==> src/rtl/idli_fetch_sqi.sv <==
`default_nettype none
// ============================================================================
// idli_fetch_sqi - drives two SQI memories in quad read and rebuilds 16-bit words
// Revision: 1.0
// ============================================================================
module idli_fetch_sqi #(
  parameter logic [7:0]  SQI_CMD_READ = 8'h03,
  parameter int unsigned SQI_DUMMY    = 2
) (
  input  logic            i_clk,
  input  logic            i_rst,
  output logic            o_sqi_cs_n,
  output logic            o_sqi_sck_en,
  output logic            o_sqi_oe,
  output logic [3:0]      o_sqi_data,
  input  logic [1:0][3:0] i_sqi_data,
  input  logic            i_redirect,
  input  logic [15:0]     i_redirect_pc,
  output logic            o_instr_vld,
  output logic [15:0]     o_instr,
  output logic [15:0]     o_instr_pc,
  input  logic            i_instr_rdy
);

  localparam logic SQI_MEM_LO = 1'b0;
  localparam logic SQI_MEM_HI = 1'b1;

  localparam logic [2:0] ST_IDLE  = 3'd0;
  localparam logic [2:0] ST_CMD   = 3'd1;
  localparam logic [2:0] ST_ADDR  = 3'd2;
  localparam logic [2:0] ST_DUMMY = 3'd3;
  localparam logic [2:0] ST_DATA  = 3'd4;

  localparam logic [7:0] CMD_LAST   = 8'd1;
  localparam logic [7:0] ADDR_LAST  = 8'd5;
  localparam logic [7:0] DUMMY_LAST = (SQI_DUMMY == 0) ? 8'd0 : 8'(SQI_DUMMY - 1);
  // A zero-dummy configuration goes straight from address to data.
  localparam logic [2:0] ST_AFTER_ADDR = (SQI_DUMMY == 0) ? ST_DATA : ST_DUMMY;

  logic [2:0]  state;
  logic [7:0]  cnt;
  logic        half;
  logic [15:0] fetch_pc;
  logic [7:0]  staging;

  logic        in_data;
  logic        stall;
  logic        load;
  logic        transfer;
  logic [23:0] addr;
  logic [3:0]  addr_nib;
  logic [7:0]  beat_byte;

  assign in_data   = (state == ST_DATA);
  assign stall     = in_data && half && o_instr_vld && !i_instr_rdy;
  assign load      = in_data && half && !stall;
  assign transfer  = o_instr_vld && i_instr_rdy;
  assign addr      = {8'h00, fetch_pc};
  assign beat_byte = {i_sqi_data[SQI_MEM_HI], i_sqi_data[SQI_MEM_LO]};

  always_comb begin
    addr_nib = addr[23:20];
    case (cnt[2:0])
      3'd0:    addr_nib = addr[23:20];
      3'd1:    addr_nib = addr[19:16];
      3'd2:    addr_nib = addr[15:12];
      3'd3:    addr_nib = addr[11:8];
      3'd4:    addr_nib = addr[7:4];
      3'd5:    addr_nib = addr[3:0];
      default: addr_nib = addr[23:20];
    endcase
  end

  always_comb begin
    o_sqi_cs_n   = 1'b1;
    o_sqi_sck_en = 1'b0;
    o_sqi_oe     = 1'b0;
    o_sqi_data   = 4'h0;
    case (state)
      ST_CMD: begin
        o_sqi_cs_n   = 1'b0;
        o_sqi_sck_en = 1'b1;
        o_sqi_oe     = 1'b1;
        o_sqi_data   = (cnt == 8'd0) ? SQI_CMD_READ[7:4] : SQI_CMD_READ[3:0];
      end
      ST_ADDR: begin
        o_sqi_cs_n   = 1'b0;
        o_sqi_sck_en = 1'b1;
        o_sqi_oe     = 1'b1;
        o_sqi_data   = addr_nib;
      end
      ST_DUMMY: begin
        o_sqi_cs_n   = 1'b0;
        o_sqi_sck_en = 1'b1;
      end
      ST_DATA: begin
        o_sqi_cs_n   = 1'b0;
        o_sqi_sck_en = !stall;
      end
      default: ;
    endcase
  end

  always_ff @(posedge i_clk) begin
    if (i_rst) begin
      state       <= ST_IDLE;
      cnt         <= 8'd0;
      half        <= 1'b0;
      fetch_pc    <= 16'h0000;
      staging     <= 8'h00;
      o_instr_vld <= 1'b0;
      o_instr     <= 16'h0000;
      o_instr_pc  <= 16'h0000;
    end else if (i_redirect) begin
      // Held or in-flight words are dropped even if the decoder is accepting.
      state       <= ST_IDLE;
      cnt         <= 8'd0;
      half        <= 1'b0;
      fetch_pc    <= i_redirect_pc;
      o_instr_vld <= 1'b0;
    end else begin
      case (state)
        ST_IDLE: begin
          state <= ST_CMD;
          cnt   <= 8'd0;
        end
        ST_CMD: begin
          if (cnt == CMD_LAST) begin
            state <= ST_ADDR;
            cnt   <= 8'd0;
          end else begin
            cnt <= cnt + 8'd1;
          end
        end
        ST_ADDR: begin
          if (cnt == ADDR_LAST) begin
            state <= ST_AFTER_ADDR;
            cnt   <= 8'd0;
          end else begin
            cnt <= cnt + 8'd1;
          end
        end
        ST_DUMMY: begin
          if (cnt == DUMMY_LAST) begin
            state <= ST_DATA;
            cnt   <= 8'd0;
          end else begin
            cnt <= cnt + 8'd1;
          end
        end
        ST_DATA: begin
          if (!stall) begin
            if (!half) begin
              staging <= beat_byte;
              half    <= 1'b1;
            end else begin
              o_instr    <= {beat_byte, staging};
              o_instr_pc <= fetch_pc;
              fetch_pc   <= fetch_pc + 16'd1;
              half       <= 1'b0;
            end
          end
        end
        default: state <= ST_IDLE;
      endcase

      if (load) begin
        o_instr_vld <= 1'b1;
      end else if (transfer) begin
        o_instr_vld <= 1'b0;
      end
    end
  end

endmodule
`default_nettype wire

==> config.mk <==
export PLATFORM = ihp-sg13g2
export DESIGN_NAME = idli_fetch_sqi
export DESIGN_NICKNAME = d
export VERILOG_FILES = /design/src/rtl/idli_fetch_sqi.sv
export SDC_FILE = /design/constraint.sdc
export NUM_CORES = 1
export LEC_CHECK = 0
export BUFFER_PORTS_ARGS = -buffer_cell sg13g2_buf_2
export CAP_MARGIN = 20
export CORE_MARGIN = 20
export CORE_UTILIZATION = 38
export DETAILED_ROUTE_END_ITERATION = 12
export PLACE_DENSITY = 0.67
export SLEW_MARGIN = 20
export SYNTH_ARGS = -nofsm -noshare
export SYNTH_HDL_FRONTEND = slang
export SYNTH_SLANG_ARGS = --single-unit
export TNS_END_PERCENT = 100
==> constraint.sdc <==
create_clock -name i_clk -period 2.4 [get_ports i_clk]
set_input_delay 0.48 -clock i_clk [delete_from_list [all_inputs] [get_ports i_clk]]
set_output_delay 0.48 -clock i_clk [all_outputs]
set_load 0.01 [all_outputs]
==> run metrics, run 1 <==
top cell types by occurrence after synthesis=94 x sg13g2_nand2_1, 69 x sg13g2_dfrbpq_1, 66 x sg13g2_a21oi_1; Crit path top cell by count=sg13g2_a21oi_1; capture point of the critical path=o_sqi_data[0]; Die ar.=28700 µm²; vias per inst=5.37; endpoint of the worst-slack reg-to-reg timing path=o_instr_pc[13]; most area-consuming cells after synthesis=sg13g2_dfrbpq_1 53%, sg13g2_nand2_1 11%, sg13g2_a21oi_1 9.4%; data required time of the worst path=1.92 ns; headroom to the max-slew limit=81.5%; total setup violations reported at the end of the flow=0; width of the die=169 µm; Final min period=1.93 ns; clock slew at the register clock pins of the worst setup and hold paths=0.03 ns; hold slack=0.288 ns; leakage dissipation=543 nW; area share of the leading cell type in the synthesized netlist=53.1%; dominant cell type by area after synthesis=sg13g2_dfrbpq_1; fraction of the cycle the final worst path needs=80.6%; part of the power in combinational logic=3.3%; Max Fclk=517 MHz; clock network power share=33.5%; flop2flop setup slack=0.98 ns; Std-Cell Core Area=16100 µm²; deepest clock path buffer count=2; number of buffer and inverter instances along the worst setup path=1; portion of total power attributed to sequential cells=63.2%; ratio of total power to cell area=323 nW/µm²; prevailing post-synth register cell=sg13g2_dfrbpq_1; via total after detailed routing=2949; post_cts resized=0; Antenna Cells=0; type of the most critical hold path=in2reg; Netlist Area Pre-Place=6360 µm²; minimum setup slack after placement=0.629 ns; sequential element share of the synthesized area=53.1%; DIE HEIGHT=169 µm; minimum setup slack in the final design=0.466 ns; number of buffers inserted during clock tree synthesis=17; post-synthesis sequential element count=69; final-layout setup total negative slack=0 ns; drt first pass iters=4; max-fanout violation count=1; total congestion overflow after global routing=0; final hold violation count=0; RSZ-0062 raised after global routing=no; DR iter-0 viols=114; maximum number of pins on one net before global-route repair=17; antenna violations before repair=0; setup bufs post-CTS=0; worst ir drop on vdd=0.00332 V; via count of the first global-routing pass=3034; synth-to-layout area growth=22.4%; Crit Path Max Fanout=8; path length in cells of the critical path=6; Setup Skew=0.00347 ns; number of primary I/O pins=68; cell row count=33; placed inst area=7340 µm²; syn_area_per_cell=16.4 µm²; Crit path largest cell delay=0.31 ns; post-route design area=7790 µm²; library cell used as clock root buffer=sg13g2_buf_4; tapcell count=0; level count of the clock H-tree=4; Initial Util=39.5%; number of different library cells in the post-synthesis netlist=31; chain of cells forming the critical path=nor2b_1 -> a221oi_1 -> a21oi_1 -> nand2_1 -> a21oi_1 -> buf_2; Remaining DRCs=0; most instantiated library cell after synthesis=sg13g2_nand2_1; endpoint arrival time on the critical path=1.45 ns; power spent charging and discharging nets=0.397 mW; wire length of the first global-routing pass=19100 µm; slew of the pin with the lowest slew margin=0.463 ns; # hold bufs at CTS=0; final core utilization=48.4%; number of input and output port buffers inserted=67; clock latency reported for the late side of the worst-skew pair=0.33 ns; # clock sinks=69; reg2reg path depth=7; final wirelength=12300 µm; total routing usage reported by global routing=5.97%; synthesis warning total=1; DP Cell Count=521; category of the worst setup path capture point=output port; filler cell count=1004; Total Power Consumption=2.52 mW; clock tree from TritonCTS=done; switching fraction of total power=15.7%; Final HPWL DP=9760 µm; kind of cell adding the most delay to the critical path=simple AND/OR/NAND/NOR gates; result of the run=finished with violations; violated checks=max-fanout violations; layout cell share with drive strength beyond 1=16.0%; post-layout net count=568; Synth Instances=388; cell with the largest stage delay on the worst path=sg13g2_nor2b_1; worst setup path startpoint=cnt[2]; Worst R2R Start=state[2]; Final Max Tran Viols=0; critical path class=reg2out; final weighted congestion in routability-driven placement=0.495; cell internal power dissipation=2.12 mW; nature of the critical path startpoint=register; max-cap viol count=0; average wire per standard cell=22.4 µm; count of non-filler cells in the finished layout=549; post-route ant nets=0
## worst reg2reg max path: stages (launching register included)
cell	delay, ns
sg13g2_dfrbpq_1	0.24
sg13g2_and2_1	0.13
sg13g2_nand3_1	0.21
sg13g2_nor2_2	0.16
sg13g2_buf_1	0.20
sg13g2_buf_1	0.19
sg13g2_nand2_1	0.08
sg13g2_a21oi_1	0.08
## power groups by stage
stage                     clock, mW  sequential, mW  combinational, mW
after floorplan                   0            1.60             0.0531
after global placement            0            1.61             0.0804
after detailed placement          0            1.61             0.0814
after CTS                     0.863            1.59             0.0819
after global routing          0.912            1.59             0.0947
final                         0.844            1.59             0.0829
## sequential cells by signal, summed over array words and instances (netlist names)
register     flops
state            3
o_instr_vld      1
fetch_pc        16
o_instr         16
half             1
o_instr_pc      16
staging          8
cnt              8
## how the worst min path moves through the flow
stage	start	to	slack (ns)	cells past startpoint
2_1_floorplan	staging[0]	o_instr[0]	0.27	2
3_3_place_gp	staging[7]	o_instr[7]	0.28	2
3_5_place_dp	staging[2]	staging[2]	0.29	2
6_report	i_rst	fetch_pc[1]	0.29	2
4_1_cts	i_rst	fetch_pc[1]	0.28	2
5_1_grt	i_rst	fetch_pc[1]	0.28	2
## metal layers
| metal | GRT usage [%] | up-vias | wire [µm] | part of all wire, % |
|---|---|---|---|---|
| Metal5 | 0 | - | 0 | 0 |
| Metal4 | 0 | 0 | 181 | 1.5 |
| Metal3 | 9.77 | 36 | 5560 | 45 |
| Metal2 | 14.7 | 1309 | 6540 | 53 |
| Metal1 | - | 1604 | - | - |
## cells in the final DEF, fill, tap and decap left out
cell / instances
sg13g2_a221oi_1: 4
sg13g2_nand3_1: 7
sg13g2_o21ai_1: 16
sg13g2_dfrbpq_1: 69
sg13g2_inv_1: 19
sg13g2_and2_1: 5
sg13g2_buf_1: 26
sg13g2_nand3b_1: 3
sg13g2_nor3_1: 10
sg13g2_tiehi: 69
sg13g2_nand2_1: 94
sg13g2_xor2_1: 11
sg13g2_a22oi_1: 4
sg13g2_or2_1: 3
sg13g2_buf_2: 67
sg13g2_nor3_2: 1
sg13g2_nor4_2: 1
sg13g2_a21oi_1: 66
sg13g2_nand4_1: 10
sg13g2_and4_1: 2
sg13g2_a21o_1: 1
sg13g2_mux2_1: 1
sg13g2_nor2b_1: 5
sg13g2_or4_1: 1
sg13g2_nor2_2: 2
sg13g2_nor2_1: 13
sg13g2_xnor2_1: 12
sg13g2_and3_1: 5
sg13g2_nand2b_1: 5
sg13g2_buf_4: 1
sg13g2_buf_8: 16
## final cells by class
type                            count  area, µm²  area share [%]
Clock inverter                     11       59.9           0.769
Timing Repair Buffer               93        797            10.2
Sequential cell                    69       3380            43.4
Inverter                            8       43.5           0.559
Tie cell                           69        501            6.43
Multi-Input combinational cell    282       2620            33.6
Clock buffer                       17        392            5.03
## cells by family (layout without fill, tap and decap cells)
logic type	after synthesis	in the layout	synth area share, %
DFF	69	69	53.1
and+or+nand+nor	167	167	22.1
muxes	1	1	0.285
other	1	69	0.114
AOI/OAI and AO/OA	91	91	13.5
buffers and inverters	36	129	5.62
xor gates and xnor gates	23	23	5.25
Power figures use the tool's default switching activity.
==> inputs of run 2 (changes only) <==
==> constraint.sdc (replaced) <==
create_clock -name i_clk -period 1.9 [get_ports i_clk]
set_input_delay 0.38 -clock i_clk [delete_from_list [all_inputs] [get_ports i_clk]]
set_output_delay 0.38 -clock i_clk [all_outputs]
set_load 0.01 [all_outputs]
==> run 2 against run 1 <==
The flow still finishes with violations (max-fanout violations); register-to-register slack worse by 0.41 ns; power up 27%; flip-flop and latch count unchanged; clock-buffer cell count unchanged; worst hold slack worse by 0.070 ns; cell area up 0.42%; setup slack worse by 0.32 ns; clock power up 27%; via count down 0.64%; first-iteration DRC count up 17%; clock skew up 0.00085 ns; non-clock buffer count up 4; critical path type unchanged.
==> run metrics, run 2 (synthesized netlist as in run 1, its figures left out) <==
deepest clock path buffer count=2 (unchanged); final core utilization=48.6% (was 48.4%); via total after detailed routing=2930 (was 2949); final hold violation count=0 (unchanged); number of buffer and inverter instances along the worst setup path=1 (unchanged); violated checks=max-fanout violations (unchanged); wire length of the first global-routing pass=19300 µm (was 19100 µm); drt first pass iters=4 (unchanged); total routing usage reported by global routing=6.02% (was 5.97%); final-layout setup total negative slack=0 ns (unchanged); tapcell count=0 (unchanged); result of the run=finished with violations (unchanged); fraction of the cycle the final worst path needs=92.2%; top library cells by usage in the layout, fill and taps aside=94 x sg13g2_nand2_1, 69 x sg13g2_dfrbpq_1, 69 x sg13g2_tiehi, 67 x sg13g2_buf_2, 66 x sg13g2_a21oi_1 (unchanged); count of non-filler cells in the finished layout=553 (was 549); post-layout net count=572 (was 568); most frequent standard cell in the layout excluding fill and tap cells=sg13g2_nand2_1 (unchanged); total setup violations reported at the end of the flow=0 (unchanged); total congestion overflow after global routing=0 (unchanged); DP Cell Count=525 (was 521); maximum number of pins on one net before global-route repair=17 (unchanged); RSZ-0062 raised after global routing=no (unchanged); cell row count=33 (unchanged); final weighted congestion in routability-driven placement=0.492 (was 0.495); max-fanout violation count=1 (unchanged); clock slew at the register clock pins of the worst setup and hold paths=0.03 ns (about the same); DIE HEIGHT=169 µm (unchanged); synth-to-layout area growth=23.0% (was 22.4%); layout cell share with drive strength beyond 1=16.1% (was 16.0%); Die ar.=28700 µm² (unchanged); category of the worst setup path capture point=output port (unchanged); leakage dissipation=544 nW (was 543 nW); # clock sinks=69 (unchanged); Final min period=1.75 ns; Final HPWL DP=9760 µm (about the same); library cell used as clock root buffer=sg13g2_buf_4 (unchanged); kind of cell adding the most delay to the critical path=simple AND/OR/NAND/NOR gates (unchanged); chain of cells forming the critical path=nor2b_1 -> a221oi_1 -> a21oi_1 -> nand2_1 -> a21oi_1 -> buf_2 (unchanged); nature of the critical path startpoint=register (unchanged); slew of the pin with the lowest slew margin=0.291 ns (was 0.463 ns); cell with the largest stage delay on the worst path=sg13g2_nor2b_1 (unchanged); type of the most critical hold path=in2reg (unchanged); number of primary I/O pins=68 (unchanged); post-route ant nets=0 (unchanged); antenna violations before repair=0 (unchanged); via count of the first global-routing pass=3092 (was 3034); Antenna Cells=0 (unchanged); headroom to the max-slew limit=88.4% (was 81.5%); Initial Util=39.5% (unchanged); number of input and output port buffers inserted=67 (unchanged); Crit path largest cell delay=0.27 ns (was 0.31 ns); critical path class=reg2out (unchanged); endpoint arrival time on the critical path=1.37 ns (was 1.45 ns); Crit path top cell by count=sg13g2_a21oi_1 (unchanged); final wirelength=12200 µm (was 12300 µm); Max Fclk=571 MHz; setup bufs post-CTS=0 (unchanged); Remaining DRCs=0 (unchanged); clock tree from TritonCTS=done (unchanged); leading registers by flop count=fetch_pc: 16 flops, o_instr: 16 flops, o_instr_pc: 16 flops (unchanged); data required time of the worst path=1.52 ns (was 1.92 ns); Crit Path Max Fanout=8 (unchanged); worst ir drop on vdd=0.00412 V (was 0.00332 V); ratio of total power to cell area=408 nW/µm² (was 323 nW/µm²); Setup Skew=0.00431 ns (was 0.00347 ns); Final Max Tran Viols=0 (unchanged); DR iter-0 viols=133 (was 114); vias per inst=5.30 (was 5.37); average wire per standard cell=22.0 µm (was 22.4 µm); clock latency reported for the late side of the worst-skew pair=0.34 ns (was 0.33 ns); Std-Cell Core Area=16100 µm² (unchanged); level count of the clock H-tree=4 (unchanged); width of the die=169 µm (unchanged); number of buffers inserted during clock tree synthesis=17 (unchanged); max-cap viol count=0 (unchanged)
-- run 2: cell types whose count changed in the layout (fill, tap and decap cells not counted) --
cell / before / now
sg13g2_buf_1: 26 / 30
sg13g2_nor2b_2: 0 / 1
sg13g2_nor2b_1: 5 / 4
-- run 2: final timing paths --
path / from / end / slack [ns] / depth (start not counted)
setup reg to reg: state[2] / o_instr_pc[7] / 0.57 / 6
setup / recovery: cnt[2] / o_sqi_data[0] / 0.15 / 6
hold / removal: i_sqi_data[1] / o_instr[9] / 0.22 / 3
hold reg to reg: o_instr_pc[2] / o_instr_pc[2] / 0.30 / 2
-- run 2: metal layers --
layer   vias up  wire length, µm  GRT usage, %
Metal5        -                0             0
Metal4        0              241             0
Metal3       34             5340          9.56
Metal2     1277             6580          15.2
Metal1     1619                -             -
-- run 2: tightest hold or removal path, cell delays in order --
cell	delay, ns
sg13g2_buf_2	0.06
sg13g2_nand2_1	0.03
sg13g2_a21oi_1	0.05
-- run 2: timing repair --
item | CTS | global route
hold buffers | 0 | 0
gates resized for setup | 0 | 1
setup endpoints to repair | 0 | 4
-- run 2: cell type report --
| cell class | count | area, µm² |
|---|---|---|
| clock buffer | 17 | 392 |
| clock inverter | 11 | 59.9 |
| fill | 983 | 8280 |
| inverter | 8 | 43.5 |
| multi-input combinational | 282 | 2620 |
| sequential | 69 | 3380 |
| tie | 69 | 501 |
| timing repair buffer | 97 | 826 |
-- run 2: stage by stage --
step	hold slack [ns]	setup slack (ns)	instance area (µm²)	total power, mW
2_1_floorplan	0.273	0.606	6860	2.09
4_1_cts	0.196	0.0690	7820	3.21
5_1_grt	0.185	0.0411	7820	3.29
3_3_place_gp	0.283	0.383	7370	2.13
6_report	0.217	0.148	7820	3.19
3_5_place_dp	0.292	0.335	7370	2.14
-- run 2: report_power, final --
part           switching, mW  internal, mW  total (mW)
clock                  0.419         0.652        1.07
combinational         0.0644        0.0407       0.105
sequential            0.0232          1.99        2.01
